### config.mk
export PLATFORM = ihp-sg13g2
export DESIGN_NAME = conv_window_reader
export DESIGN_NICKNAME = d
export VERILOG_FILES = /design/src/rtl/conv_window_reader_pkg.sv /design/src/rtl/conv_window_reader_addr_gen.sv /design/src/rtl/conv_window_reader.sv
export SDC_FILE = /design/constraint.sdc
export NUM_CORES = 1
export LEC_CHECK = 0
export BUFFER_PORTS_ARGS = -buffer_cell sg13g2_buf_2
export CORE_ASPECT_RATIO = 1.5
export CORE_MARGIN = 20
export CORE_UTILIZATION = 45
export CTS_CLUSTER_DIAMETER = 80
export DETAILED_ROUTE_END_ITERATION = 10
export PLACE_DENSITY = 0.82
export SLEW_MARGIN = 20
export SYNTH_ARGS = -nofsm -noshare
export SYNTH_HDL_FRONTEND = slang
export SYNTH_SLANG_ARGS = --single-unit
### constraint.sdc
create_clock -name clk -period 1.4 [get_ports clk]
set_clock_uncertainty 0.1 [all_clocks]
set_input_delay 0.07 -clock clk [delete_from_list [all_inputs] [get_ports clk]]
set_output_delay 0.07 -clock clk [all_outputs]
set_load 0.01 [all_outputs]
### src/rtl/conv_window_reader_pkg.sv
// Shared definitions for the conv window reader: default geometry, FSM states, helpers.
package conv_window_reader_pkg;

  localparam int WIDTH_DEF      = 16;
  localparam int ADDR_WIDTH_DEF = 13;
  localparam int IMG_W_DEF      = 32;
  localparam int IMG_H_DEF      = 32;
  localparam int K_DEF          = 5;
  localparam int WIN_BITS       = K_DEF * K_DEF * WIDTH_DEF;

  typedef enum logic [2:0] {
    IDLE,
    FETCH,
    DRAIN,
    PRESENT,
    DONE
  } state_e;

  // Bits needed to hold indices 0..n-1 (at least one bit).
  function automatic int cnt_bits(input int n);
    return (n <= 2) ? 1 : $clog2(n);
  endfunction

endpackage

### src/rtl/conv_window_reader_addr_gen.sv
// Window/pixel counters and read-address generation for conv_window_reader.
// WINDOW_REUSE_EN: windows with c > 0 fetch only their new right-hand column.
module win_addr_gen
  import conv_window_reader_pkg::*;
#(
  parameter int ADDR_WIDTH = ADDR_WIDTH_DEF,
  parameter int IMG_W      = IMG_W_DEF,
  parameter int IMG_H      = IMG_H_DEF,
  parameter int K          = K_DEF,
  parameter int CNT_W      = cnt_bits((IMG_W > IMG_H) ? IMG_W : IMG_H)
) (
  input  logic                  clk,
  input  logic                  rst_n,
  input  logic                  load_i,
  input  logic [ADDR_WIDTH-1:0] base_i,
  input  logic                  fetch_i,
  input  logic                  advance_i,
  output logic [ADDR_WIDTH-1:0] rd_addr_o,
  output logic                  rd_en_o,
  output logic [CNT_W-1:0]      pix_i_o,
  output logic [CNT_W-1:0]      pix_j_o,
  output logic                  last_read_o,
  output logic                  last_window_o,
  output logic                  shift_o
);

`ifdef WINDOW_REUSE_EN
  localparam bit REUSE = 1'b1;
`else
  localparam bit REUSE = 1'b0;
`endif

  localparam logic [ADDR_WIDTH-1:0] STRIDE = ADDR_WIDTH'(IMG_W);
  localparam logic [CNT_W-1:0]      K_LAST = CNT_W'(K - 1);
  localparam logic [CNT_W-1:0]      R_LAST = CNT_W'(IMG_H - K);
  localparam logic [CNT_W-1:0]      C_LAST = CNT_W'(IMG_W - K);

  logic [CNT_W-1:0]      r_q, r_d, c_q, c_d, i_q, i_d, j_q, j_d;
  logic [ADDR_WIDTH-1:0] row_org_q, row_org_d;  // address of pixel (r, 0)
  logic [ADDR_WIDTH-1:0] win_org_q, win_org_d;  // address of pixel (r, c)
  logic [ADDR_WIDTH-1:0] row_ptr_q, row_ptr_d;  // address of pixel (r+i, c)
  logic                  col_wrap;
  logic [CNT_W-1:0]      j_first;

  assign col_wrap = (c_q == C_LAST);
  assign j_first  = (REUSE && (c_q != '0)) ? K_LAST : '0;

  // NOTE: every signal assigned here gets a default first, so no path can infer a latch.
  always_comb begin
    r_d       = r_q;
    c_d       = c_q;
    i_d       = i_q;
    j_d       = j_q;
    row_org_d = row_org_q;
    win_org_d = win_org_q;
    row_ptr_d = row_ptr_q;
    if (load_i) begin
      r_d       = '0;
      c_d       = '0;
      i_d       = '0;
      j_d       = '0;
      row_org_d = base_i;
      win_org_d = base_i;
      row_ptr_d = base_i;
    end else if (fetch_i) begin
      if (j_q == K_LAST) begin
        j_d       = j_first;
        i_d       = (i_q == K_LAST) ? '0 : i_q + 1'b1;
        row_ptr_d = row_ptr_q + STRIDE;
      end else begin
        j_d = j_q + 1'b1;
      end
    end else if (advance_i) begin
      i_d = '0;
      if (col_wrap) begin
        c_d       = '0;
        r_d       = r_q + 1'b1;
        row_org_d = row_org_q + STRIDE;
        win_org_d = row_org_q + STRIDE;
        row_ptr_d = row_org_q + STRIDE;
        j_d       = '0;
      end else begin
        c_d       = c_q + 1'b1;
        win_org_d = win_org_q + 1'b1;
        row_ptr_d = win_org_q + 1'b1;
        j_d       = REUSE ? K_LAST : '0;
      end
    end
  end

  // NOTE: sequential state uses non-blocking assignments so all flops see pre-edge values.
  always_ff @(posedge clk or negedge rst_n) begin
    if (!rst_n) begin
      r_q       <= '0;
      c_q       <= '0;
      i_q       <= '0;
      j_q       <= '0;
      row_org_q <= '0;
      win_org_q <= '0;
      row_ptr_q <= '0;
    end else begin
      r_q       <= r_d;
      c_q       <= c_d;
      i_q       <= i_d;
      j_q       <= j_d;
      row_org_q <= row_org_d;
      win_org_q <= win_org_d;
      row_ptr_q <= row_ptr_d;
    end
  end

  assign rd_addr_o     = row_ptr_q + ADDR_WIDTH'(j_q);
  assign rd_en_o       = fetch_i;
  assign pix_i_o       = i_q;
  assign pix_j_o       = j_q;
  assign last_read_o   = (i_q == K_LAST) && (j_q == K_LAST);
  assign last_window_o = (r_q == R_LAST) && col_wrap;
  assign shift_o       = REUSE && advance_i && !col_wrap;

endmodule

### src/rtl/conv_window_reader.sv
// Walks every KxK window of a row-major feature map and assembles each into one wide word.
// WINDOW_REUSE_EN: reuse K-1 columns between horizontally adjacent windows.
module conv_window_reader
  import conv_window_reader_pkg::*;
#(
  parameter int WIDTH      = WIDTH_DEF,
  parameter int ADDR_WIDTH = ADDR_WIDTH_DEF,
  parameter int IMG_W      = IMG_W_DEF,
  parameter int IMG_H      = IMG_H_DEF,
  parameter int K          = K_DEF
) (
  input  logic                  clk,
  input  logic                  rst_n,
  input  logic                  start,
  input  logic [ADDR_WIDTH-1:0] base_addr,
  output logic [ADDR_WIDTH-1:0] rd_addr,
  output logic                  rd_en,
  input  logic [WIDTH-1:0]      rd_data,
  output logic [K*K*WIDTH-1:0]  win_data,
  output logic                  win_valid,
  input  logic                  win_ready,
  output logic                  busy,
  output logic                  done
);

  localparam int CNT_W = cnt_bits((IMG_W > IMG_H) ? IMG_W : IMG_H);

  state_e               state_q, state_d;
  logic                 load, fetch, advance;
  logic                 last_read, last_window, shift;
  logic [CNT_W-1:0]     pix_i, pix_j;
  logic                 cap_vld_q;
  logic [CNT_W-1:0]     cap_i_q, cap_j_q;
  logic [K*K*WIDTH-1:0] win_q;

  win_addr_gen #(
    .ADDR_WIDTH(ADDR_WIDTH),
    .IMG_W     (IMG_W),
    .IMG_H     (IMG_H),
    .K         (K),
    .CNT_W     (CNT_W)
  ) u_addr_gen (
    .clk          (clk),
    .rst_n        (rst_n),
    .load_i       (load),
    .base_i       (base_addr),
    .fetch_i      (fetch),
    .advance_i    (advance),
    .rd_addr_o    (rd_addr),
    .rd_en_o      (rd_en),
    .pix_i_o      (pix_i),
    .pix_j_o      (pix_j),
    .last_read_o  (last_read),
    .last_window_o(last_window),
    .shift_o      (shift)
  );

  always_comb begin
    state_d = state_q;
    load    = 1'b0;
    fetch   = 1'b0;
    advance = 1'b0;
    unique case (state_q)
      IDLE: begin
        if (start) begin
          load    = 1'b1;
          state_d = FETCH;
        end
      end
      FETCH: begin
        fetch = 1'b1;
        if (last_read) state_d = DRAIN;
      end
      DRAIN:   state_d = PRESENT;
      PRESENT: begin
        if (win_ready) begin
          if (last_window) begin
            state_d = DONE;
          end else begin
            advance = 1'b1;
            state_d = FETCH;
          end
        end
      end
      DONE:    state_d = IDLE;
      default: state_d = IDLE;
    endcase
  end

  always_ff @(posedge clk or negedge rst_n) begin
    if (!rst_n) state_q <= IDLE;
    else        state_q <= state_d;
  end

  // Pixels land one cycle after their read; the (i,j) tag travels with them.
  always_ff @(posedge clk or negedge rst_n) begin
    if (!rst_n) begin
      cap_vld_q <= 1'b0;
      cap_i_q   <= '0;
      cap_j_q   <= '0;
      // NOTE: the window register is reset on purpose; a fresh pass must never expose stale pixels.
      win_q     <= '0;
    end else begin
      cap_vld_q <= fetch;
      cap_i_q   <= pix_i;
      cap_j_q   <= pix_j;
`ifdef WINDOW_REUSE_EN
      if (shift) begin
        for (int i = 0; i < K; i++) begin
          for (int j = 0; j < K - 1; j++) begin
            win_q[(i*K+j)*WIDTH +: WIDTH] <= win_q[(i*K+j+1)*WIDTH +: WIDTH];
          end
        end
      end
`endif
      for (int i = 0; i < K; i++) begin
        for (int j = 0; j < K; j++) begin
          if (cap_vld_q && (cap_i_q == CNT_W'(i)) && (cap_j_q == CNT_W'(j))) begin
            win_q[(i*K+j)*WIDTH +: WIDTH] <= rd_data;
          end
        end
      end
    end
  end

`ifndef WINDOW_REUSE_EN
  logic unused_shift;
  assign unused_shift = shift;
`endif

  assign win_data  = win_q;
  assign win_valid = (state_q == PRESENT);
  assign busy      = (state_q == FETCH) || (state_q == DRAIN) || (state_q == PRESENT);
  assign done      = (state_q == DONE);

endmodule
* Word level (Yosys, flattened, before mapping) *
Cells that the tools add are included.

operators by class
  add/sub/neg operators = 8
  $mul = 0
  div/mod/pow operators = 0
  order comparisons = 0
  eq/ne operators = 21
  shift operators = 0
  muxes and demuxes = 38
  bitwise operators = 0
  reductions and logical operators = 44

operators by type and width
  kind                   number
  $mux 13                11
  $mux 5                 16
  $logic_and 1x1->1      32
  $add 13x6->13 const B  2
  $add 5x1->5 const B    4
  $eq 5x2->1 const B     4
  $eq 5x3->1 const B     4
  $add 13x1->13 const B  1
  $add 13x5->13          1
  $mux 3                 4
  $pmux 3 s4             1
  $eq 5x1->1 const B     2
  $eq 5x5->1 const B     2
  $logic_not 5->1        2
  $eq 3x2->1 const B     2
  $mux 1                 6
  $ne 2x2->1 const B     3
  $reduce_and 3->1       2
  $reduce_and 2->1       2
  $reduce_bool 2->1      2
  $eq 3x1->1 const B     1
  $eq 3x3->1 const B     1
  $logic_not 3->1        1
  $ne 3x2->1 const B     1
  other kinds (3)        4

word-level totals
  register bits = 473
  bits in latches = 0
  bits in writable memories = 0
  ROM bits = 0
  input port bits = 33
  output and inout port bits = 417
  logic and storage cells = 147
  memories = 0

* Longest topological paths before layout *
Gate-level depths: netlist of run 1.

  word-level depth = 8
  gate-level depth with buffers = 10
  gate-level depth less buffers = 7

* Cells and area by module *
A second synthesis of run 1 with hierarchy kept.

unflattened totals
  cells, all modules = 1427
  area total of the unflattened synthesis = 36265.7 µm²

by module, submodules not included
  module              instances  cells each  area an instance (µm²)  seq. area each (µm²)
  conv_window_reader  1          990         29578.3                 20281.4
  win_addr_gen        1          437         6687.3                  2890.3

* Least setup slack after synthesis of run 1 *
No wires, ideal clock.

  path type = flip-flop to flip-flop
  start = register u_addr_gen.c_q[0]
  end = register u_addr_gen.i_q[2] (netlist: u_addr_gen.pix_i_o[2])
  setup time = 0.125 ns
  arrival time = 1.102 ns
  data required time = 1.175 ns
  setup slack = 0.073 ns
  stages on the path, launching flop included = 10
  path buffers = 3
  period minus slack after synthesis = 1.327 ns
  path through = dfrbpq_1 -> nand3_1 -> nor3_2 -> buf_8 -> a21oi_2 -> buf_8 -> nor3_2 -> buf_8 -> or4_1 -> nand3_1

between the ends
  word-level cells in the longest chain between the ends = 7

RTL lines
  what                         RTL line                            RTL
  start: declaration           conv_window_reader_addr_gen.sv:38   logic [CNT_W-1:0] r_q, r_d, c_q, c_d, i_q, i_d, j_q, j_d;
  start signal: assignment     conv_window_reader_addr_gen.sv:95   c_q <= '0;
  start signal: assignment     conv_window_reader_addr_gen.sv:103  c_q <= c_d;
  $eq 5x5->1                   conv_window_reader_addr_gen.sv:45   assign col_wrap = (c_q == C_LAST);
  $logic_and 1x1->1            conv_window_reader_addr_gen.sv:117  assign last_window_o = (r_q == R_LAST) && col_wrap;
  $mux 1                       conv_window_reader.sv:77            if (last_window) begin
  $mux 1                       conv_window_reader.sv:76            if (win_ready) begin
  $mux 1                       conv_window_reader.sv:63            unique case (state_q)
  $reduce_bool 3->1 (no line)  --
  $reduce_and 2->1 (no line)   --
  end signal: assignment       conv_window_reader_addr_gen.sv:104  i_q <= i_d;
  end: declaration             conv_window_reader_addr_gen.sv:38

No other way between the ends.
A chain may end at the register's enable or synchronous reset.

* Worst setup path in the final report of run 1 *
  start = register u_addr_gen.j_q[2] (netlist: u_addr_gen.pix_j_o[2])
  end = output port rd_addr[8]

between the ends
  word-level cells in the longest chain between the ends = 1

RTL lines
  what                      RTL line                            RTL
  start: declaration        conv_window_reader_addr_gen.sv:38
  start signal: assignment  conv_window_reader_addr_gen.sv:105  j_q <= j_d;
  $add 13x5->13             conv_window_reader_addr_gen.sv:112  assign rd_addr_o = row_ptr_q + ADDR_WIDTH'(j_q);
  end: declaration          conv_window_reader.sv:16            output logic [ADDR_WIDTH-1:0] rd_addr,

No other way between the ends.

==> results of run 1 <==
-- cell type report --
type / instances / share of cell area
clock buffer: 85 / 0.0798
clock inverter: 4 / 0.000532
inverter: 20 / 0.00232
multi-input combinational: 820 / 0.245
sequential: 473 / 0.486
timing repair buffer: 880 / 0.186
-- layer usage --
layer	global-route usage	wire length, µm	vias up	share of wire
Metal4	0.00384	3660	4	0.040
Metal5	0	17	-	0.00019
Metal1	-	-	7076	-
Metal3	0.164	38700	480	0.42
Metal2	0.279	49100	7265	0.54
-- flip-flops by register name, summed over array words and instances, names as in the netlist --
signal and flops:
cap_i_q 5, u_addr_gen.r_q 5, u_addr_gen.row_ptr_q 13, cap_j_q 5
state_q 3, u_addr_gen.win_org_q 13, u_addr_gen.c_q 5, u_addr_gen.row_org_q 13
win_data 400, cap_vld_q 1, u_addr_gen.pix_j_o 5, u_addr_gen.pix_i_o 5
-- worst max-delay path, stage by stage (launching register included) --
cell	delay, ns
sg13g2_dfrbpq_2	0.20
sg13g2_or2_1	0.14
sg13g2_a221oi_1	0.18
sg13g2_nor2_2	0.07
sg13g2_buf_8	0.09
sg13g2_buf_1	0.07
sg13g2_o21ai_1	0.11
sg13g2_xnor2_1	0.12
sg13g2_buf_2	0.11
-- logic make-up after synthesis --
kind of cell           after synthesis  share of synthesized area
AO/OA/AOI/OAI                      132                     0.0358
XOR/XNOR                            41                     0.0165
buffers and inverters              164                     0.0414
flip-flops                         473                      0.642
multiplexers                       405                      0.203
AND/OR/NAND/NOR                    242                     0.0612
-- timing repair --
item	in CTS	in global routing
cloned	0	0
gates resized for setup	13	145
setup endpoints to repair	15	273
setup buffers	10	69
hold endpoints to repair	119	8
pin swaps	15	74
hold buffers	31	1
-- worst max path at each step --
stage	from	end	slack [ns]	depth (start not counted)
floorplan	u_addr_gen.c_q[0]$_DFFE_PN0P_	u_addr_gen.pix_i_o[2]$_DFFE_PN0P_	0.07	9
finish	u_addr_gen.pix_j_o[2]$_DFFE_PN0P_	rd_addr[8]	-0.20	8
global route	u_addr_gen.pix_j_o[2]$_DFFE_PN0P_	rd_addr[8]	-0.46	8
CTS	u_addr_gen.pix_j_o[1]$_DFFE_PN0P_	rd_addr[6]	-0.21	8
global placement	u_addr_gen.pix_j_o[2]$_DFFE_PN0P_	state_q[2]$_DFFE_PN0P_	0.007	6
detailed placement	u_addr_gen.pix_j_o[2]$_DFFE_PN0P_	state_q[2]$_DFFE_PN0P_	-0.03	6
-- per-stage QoR --
step	instance area [µm²]	worst slack [ns]
2_1_floorplan	36100	0.0730
3_3_place_gp	42000	0.00722
3_5_place_dp	42000	-0.0274
4_1_cts	46500	-0.205
5_1_grt	47800	-0.463
6_report	47800	-0.204
-- power by group through the flow --
stage	Clock [mW]	Sequential, mW	Combinational [mW]
2_1_floorplan	0	28.6	5.44
3_3_place_gp	0	28.5	12.1
3_5_place_dp	0	28.6	12.5
4_1_cts	12.9	28.6	12.7
5_1_grt	13.4	29.1	14.4
6_report	12.9	28.7	13.5
-- placed cells by master (no fill, tap or decap), types with 22 or more instances in the layout --
| cell type | synthesis | routed |
|---|---|---|
| sg13g2_nor2_1 | 44 | 30 |
| sg13g2_and2_1 | 25 | 22 |
| sg13g2_dlygate4sd3_1 | 0 | 32 |
| sg13g2_buf_1 | 64 | 238 |
| sg13g2_buf_16 | 0 | 86 |
| sg13g2_nand2_1 | 70 | 51 |
| sg13g2_mux2_1 | 405 | 405 |
| sg13g2_buf_2 | 52 | 525 |
| sg13g2_o21ai_1 | 69 | 69 |
| sg13g2_nand3_1 | 24 | 24 |
| sg13g2_xnor2_1 | 30 | 30 |
| sg13g2_dfrbpq_1 | 473 | 460 |
| sg13g2_buf_8 | 5 | 64 |
==> parameters.txt, run 1 <==
Parameter                              Value

Placement
  Placed cells ... 2087
  Count of input and output buffers ... 449
  Last weighted congestion value of the routability-driven placer ... between 0.5 and 0.6
  HPWL after detailed placement ... around 70 mm

Power
  Leakage power ... 2470 nW
  Areal power density over the cells ... between 1000 and 1500 nW/µm²
  IR Drop Worst-Case VDD ... between 20 and 25 mV
  Reported net switching power ... roughly 13 mW
  Clock share of power ... 0.234
  Flop pwr share ... 0.521
  Switching share of total power ... 0.237
  Final total power ... 55.1 mW
  Internal power ... 42.0 mW
  Combinational group share of total power ... 0.245

Clock tree
  Buffer type at the clock tree root ... sg13g2_buf_16
  CTS tree ... done
  Insertion delay of the later-clocked pin in the worst-skew pair ... between 0.3 and 0.4 ns
  Maximum clock path buffer count ... 3
  Clk sinks ... 473
  Total clock buffers created by CTS ... 79
  Clock input transition at the sequential cells of the worst setup and hold paths ... 0.03 ns
  Count of H-tree levels built during CTS ... 4

GRT
  Global-route wire length before repair ... 128 mm
  GRT Util Overall ... 0.109
  Total gr overflow ... 0
  Number of antenna violations at the first check in global routing ... 0
  Maximum number of pins on one net before global-route repair ... 17
  Vias in the first global route ... 14875

Job
  Count of max-cap constraint violations ... 0

Die
  Chip Width ... roughly 270 µm
  Vert. Die Dim ... 387 µm
  Area of the placeable core ... 79400 µm²
  Row count ... 91
  Top-level port count ... 450
  Die outline area ... 105000 µm²
  Tap cell count ... 0
  Effective utilization at floorplan ... 0.455

Detailed routing
  Count of antenna-violating nets left after detailed routing ... 0
  Number of iterations in the first detailed-routing pass ... 5
  Mean routed wirelength per cell ... 40.1 µm
  Routed WL ... about 92 mm
  DR vias ... 14825
  Violation count after the first detailed-routing iteration ... 992
  Ratio of routed vias to standard cells ... 6.50
  Total DRC errors in the routed layout ... 0

Status
  Run status ... finished, violations left
  Violations in the final reports ... fanout limit, setup timing

Synthesis
  Dominant cell type by area after synthesis ... sg13g2_dfrbpq_1
  Average size of a mapped cell ... 24.8 µm²
  Cell variety after synth ... 35
  Share of synthesized area occupied by flip-flops and latches ... 0.642
  Nets in the synthesized netlist ... 1490
  Biggest area contributors in the synthesized netlist ... sg13g2_dfrbpq_1 64%, sg13g2_mux2_1 20%, sg13g2_o21ai_1 1.7%, sg13g2_nand2_1 1.4%, sg13g2_buf_2 1.3%
  Register bit count reported by yosys ... 473
  Number of instances in the synthesized netlist ... 1457
  Combined area of all synthesized cells ... 36100 µm²
  Post-synth top flop ... sg13g2_dfrbpq_1
  Share of the synthesized area in the top cell type ... 0.642
  Top-count cell post-synth ... sg13g2_dfrbpq_1
  Commonest cells in the netlist ... 473 x sg13g2_dfrbpq_1, 405 x sg13g2_mux2_1, 70 x sg13g2_nand2_1, 69 x sg13g2_o21ai_1, 64 x sg13g2_buf_1
  Warnings, synthesis ... 1

Timing
  Setup Viol. Count Final ... 35
  Hold Worst Slack ... 0.137 ns
  Max-slew headroom at the worst pin ... 0.886
  Pins over their slew limit ... 0
  Final worst-path cycle share ... 1.15
  Pins over their fanout limit ... 1
  Final total negative setup slack ... -2.59 ns
  Post-route minimum period ... 1.60 ns
  Unrepaired setup endpoints after global routing ... yes
  Worst Tran Pin Value ... 0.285 ns
  Highest attainable clock frequency ... 0.624 GHz
  Hold violation count in the final report ... 0
  Smallest setup slack after layout ... -0.204 ns

Worst setup path
  Worst setup SP type ... flop
  Classification of the worst setup path ... reg2out
  Reg2reg end ... u_addr_gen.pix_j_o[4]$_DFFE_PN0P_
  Worst endpoint required time ... between 1 and 1.5 ns
  Type of destination of the critical path ... output port
  Cell depth of the worst flop-to-flop path ... 11
  Arrival time at the worst endpoint ... 1.43 ns
  Startpoint of the worst register-to-register path ... u_addr_gen.c_q[1]$_DFFE_PN0P_
  R2r setup slk ... -0.12 ns
  Critical path fanouts, max ... 8

Layout
  Number of diodes ... 0
  Final standard cell utilization of the core ... 0.601
  Number of fill cells ... 3550
  Area of the multi-input gates ... approximately 12000 µm²
  Flip-flop and latch area ... roughly 23000 µm²
  Layout cell share with drive strength beyond 1 ... 0.347
  Count of nets after finishing ... ~2300
  Non-filler instance count after layout ... 2282
  Signed area change from the synthesized netlist to the final layout ... 32.2%

Hold path
  WHS Endpoint ... cap_i_q[4]$_DFF_PN0_
  Hold path startpoint ... u_addr_gen.pix_i_o[4]$_DFFE_PN0P_
  Class of the worst hold path ... reg2reg
  Hold Crit Depth ... 0
Power figures use the tool's default switching activity.
==> inputs of run 2 (changes only) <==
--- a/config.mk
+++ b/config.mk
@@ -9,6 +9,7 @@
 export CORE_ASPECT_RATIO = 1.5
 export CORE_MARGIN = 20
 export CORE_UTILIZATION = 45
+export CTS_BUF_LIST = sg13g2_buf_4
 export CTS_CLUSTER_DIAMETER = 80
 export DETAILED_ROUTE_END_ITERATION = 10
 export PLACE_DENSITY = 0.82
==> parameters.txt, run 2 (synthesis gave the netlist of run 1 again) <==
Parameter                              Value

Status
  Run status ... finished, violations left
  Violations in the final reports ... fanout limit, setup timing

Job
  Count of max-cap constraint violations ... 0 (unchanged)

Layout
  Signed area change from the synthesized netlist to the final layout ... 24.3%
  Final standard cell utilization of the core ... 0.565 (-0.0362)
  Leading cell types in the layout, fill and taps excluded ... 521 x sg13g2_buf_2, 461 x sg13g2_dfrbpq_1, 405 x sg13g2_mux2_1
  Flip-flop and latch area ... 23200 µm² (about the same)
  Number of diodes ... 0 (unchanged)
  Layout cell share with drive strength beyond 1 ... 0.340 (-0.00682)
  Most common cell after layout, fill and taps aside ... sg13g2_buf_2
  Number of fill cells ... 3833 (+8.0%)
  Number of flip-flops in the largest register ... 400 (unchanged)
  Count of nets after finishing ... 2291 (-0.69%)
  Area of the multi-input gates ... 11700 µm² (-0.57%)

Detailed routing
  Ratio of routed vias to standard cells ... 6.47 (-0.47%)
  Number of iterations in the first detailed-routing pass ... 5 (unchanged)
  Routed WL ... 89.3 mm (-2.4%)
  Violation count after the first detailed-routing iteration ... 948 (-4.4%)
  DR vias ... 14652 (-1.2%)
  Total DRC errors in the routed layout ... 0 (unchanged)
  Count of antenna-violating nets left after detailed routing ... 0 (unchanged)
  Mean routed wirelength per cell ... 39.4 µm (-1.7%)

Worst setup path
  Worst setup SP type ... flop
  Critical path fanouts, max ... 8 (unchanged)
  Worst endpoint required time ... 1.23 ns (about the same)
  Arrival time at the worst endpoint ... 1.56 ns (+0.13 ns)
  Classification of the worst setup path ... reg2out
  Type of destination of the critical path ... output port

Power
  Areal power density over the cells ... 1050 nW/µm² (-9.3%)
  Reported net switching power ... 11.7 mW (-10%)
  Final total power ... 46.9 mW (-15%)
  Clock share of power ... 0.111 (-0.123)
  Combinational group share of total power ... 0.282 (+0.037)
  Internal power ... 35.2 mW (-16%)
  Flop pwr share ... 0.607 (+0.086)
  Leakage power ... 2540 nW (+2.9%)
  Switching share of total power ... 0.250 (+0.0131)
  IR Drop Worst-Case VDD ... 26.9 mV (+8.2%)

GRT
  GRT Util Overall ... 0.106 (-0.00249)
  Maximum number of pins on one net before global-route repair ... 17 (unchanged)
  Total gr overflow ... 0 (unchanged)
  Global-route wire length before repair ... 125 mm (-2.1%)
  Vias in the first global route ... 14750 (-0.84%)
  Number of antenna violations at the first check in global routing ... 0 (unchanged)

Die
  Effective utilization at floorplan ... 0.455 (unchanged)
  Tap cell count ... 0 (unchanged)
  Vert. Die Dim ... 387 µm (unchanged)
  Top-level port count ... 450 (unchanged)
  Chip Width ... 271 µm (unchanged)
  Row count ... 91 (unchanged)
  Area of the placeable core ... 79400 µm² (unchanged)
  Die outline area ... 105000 µm² (unchanged)

Clock tree
  Total clock buffers created by CTS ... 79 (unchanged)
  Maximum clock path buffer count ... 3 (unchanged)
  Clock input transition at the sequential cells of the worst setup and hold paths ... 0.06 ns (+0.03 ns)
  Clk sinks ... 473 (unchanged)
  CTS tree ... done
  Count of H-tree levels built during CTS ... 4 (unchanged)
  Insertion delay of the later-clocked pin in the worst-skew pair ... 0.47 ns (+0.13 ns)
  Buffer type at the clock tree root ... sg13g2_buf_4

Timing
  Pins over their slew limit ... 0 (unchanged)
  Max-slew headroom at the worst pin ... 0.891 (+0.00474)
  Unrepaired setup endpoints after global routing ... yes
  Setup Viol. Count Final ... 31 (-11%)
  Worst Tran Pin Value ... 0.273 ns (-0.0119 ns)
  Highest attainable clock frequency ... 0.577 GHz (-7.5%)
  Smallest setup slack after layout ... -0.334 ns (-0.131 ns)
  Hold violation count in the final report ... 0 (unchanged)
  Final worst-path cycle share ... 1.24 (+0.0933)
  Pins over their fanout limit ... 1 (unchanged)
  Post-route minimum period ... 1.73 ns (+0.131 ns)

Placement
  HPWL after detailed placement ... 69.3 mm (unchanged)
  Last weighted congestion value of the routability-driven placer ... 0.576 (unchanged)
  Placement-stage worst setup slack ... -0.0274 ns (unchanged)
  Count of input and output buffers ... 449 (unchanged)

Hold path
  Class of the worst hold path ... in2reg
[run 2: worst max-delay path, cell delays in order (launching register included)]
cell,delay [ns]
sg13g2_dfrbpq_2,0.22
sg13g2_or2_1,0.14
sg13g2_a221oi_1,0.18
sg13g2_nor2_2,0.07
sg13g2_buf_8,0.09
sg13g2_buf_1,0.07
sg13g2_o21ai_1,0.10
sg13g2_xnor2_1,0.12
sg13g2_buf_2,0.11
[run 2: worst paths after layout]
path	slack, ns	cells past startpoint	from	end
max in group asynchronous	0.35	6	rst_n	win_data[45]$_DFFE_PN0P_
setup reg to reg	-0.04	8	u_addr_gen.c_q[1]$_DFFE_PN0P_	u_addr_gen.row_org_q[9]$_DFFE_PN0P_
min in group asynchronous	0.31	3	rst_n	win_data[285]$_DFFE_PN0P_
hold / removal	0.09	4	base_addr[3]	u_addr_gen.win_org_q[3]$_DFFE_PN0P_
setup / recovery	-0.33	8	u_addr_gen.pix_j_o[2]$_DFFE_PN0P_	rd_addr[8]
hold reg to reg	0.15	0	u_addr_gen.pix_i_o[4]$_DFFE_PN0P_	cap_i_q[4]$_DFF_PN0_
[run 2: what timing repair did]
item | 4_1_cts | 5_1_grt
hold buffers | 32 | 2
gates resized for setup | 21 | 112
setup endpoints to repair | 23 | 285
hold endpoints to repair | 314 | 3
pin swaps | 16 | 62
setup buffers | 12 | 47
[run 2: layout make-up]
class                      count  area share
timing repair buffer         864       0.193
clock buffer                  81      0.0262
inverter                      20     0.00255
sequential                   473       0.517
multi-input combinational    820       0.260
clock inverter                 8     0.00170
[run 2: metal layers]
metal / wire length (µm) / up-vias / part of all wire / GRT usage
Metal2: 47800 / 7156 / 0.54 / 0.269
Metal4: 3310 / 2 / 0.037 / 0.00352
Metal3: 38200 / 459 / 0.43 / 0.163
Metal1: - / 7035 / - / -
Metal5: 4 / - / 0.000045 / 0
[run 2: power by group through the flow]
| stage | logic [mW] | clock network [mW] | registers (mW) |
|---|---|---|---|
| 2_1_floorplan | 5.44 | 0 | 28.6 |
| 3_3_place_gp | 12.1 | 0 | 28.5 |
| 3_5_place_dp | 12.5 | 0 | 28.6 |
| 4_1_cts | 12.7 | 5.20 | 28.4 |
| 5_1_grt | 14.2 | 5.69 | 28.9 |
| 6_report | 13.2 | 5.21 | 28.5 |
[run 2: stage by stage]
step	instance area [µm²]	hold WS, ns	std cells	setup TNS (ns)
after floorplan	36100	0.0670	1457	0
after global placement	42000	0.130	2086	0
after detailed placement	42000	0.130	2087	-0.143
after CTS	43900	0.0351	2220	-2.91
after global routing	44900	0.0106	2266	-7.76
final	44900	0.0941	2266	-2.92
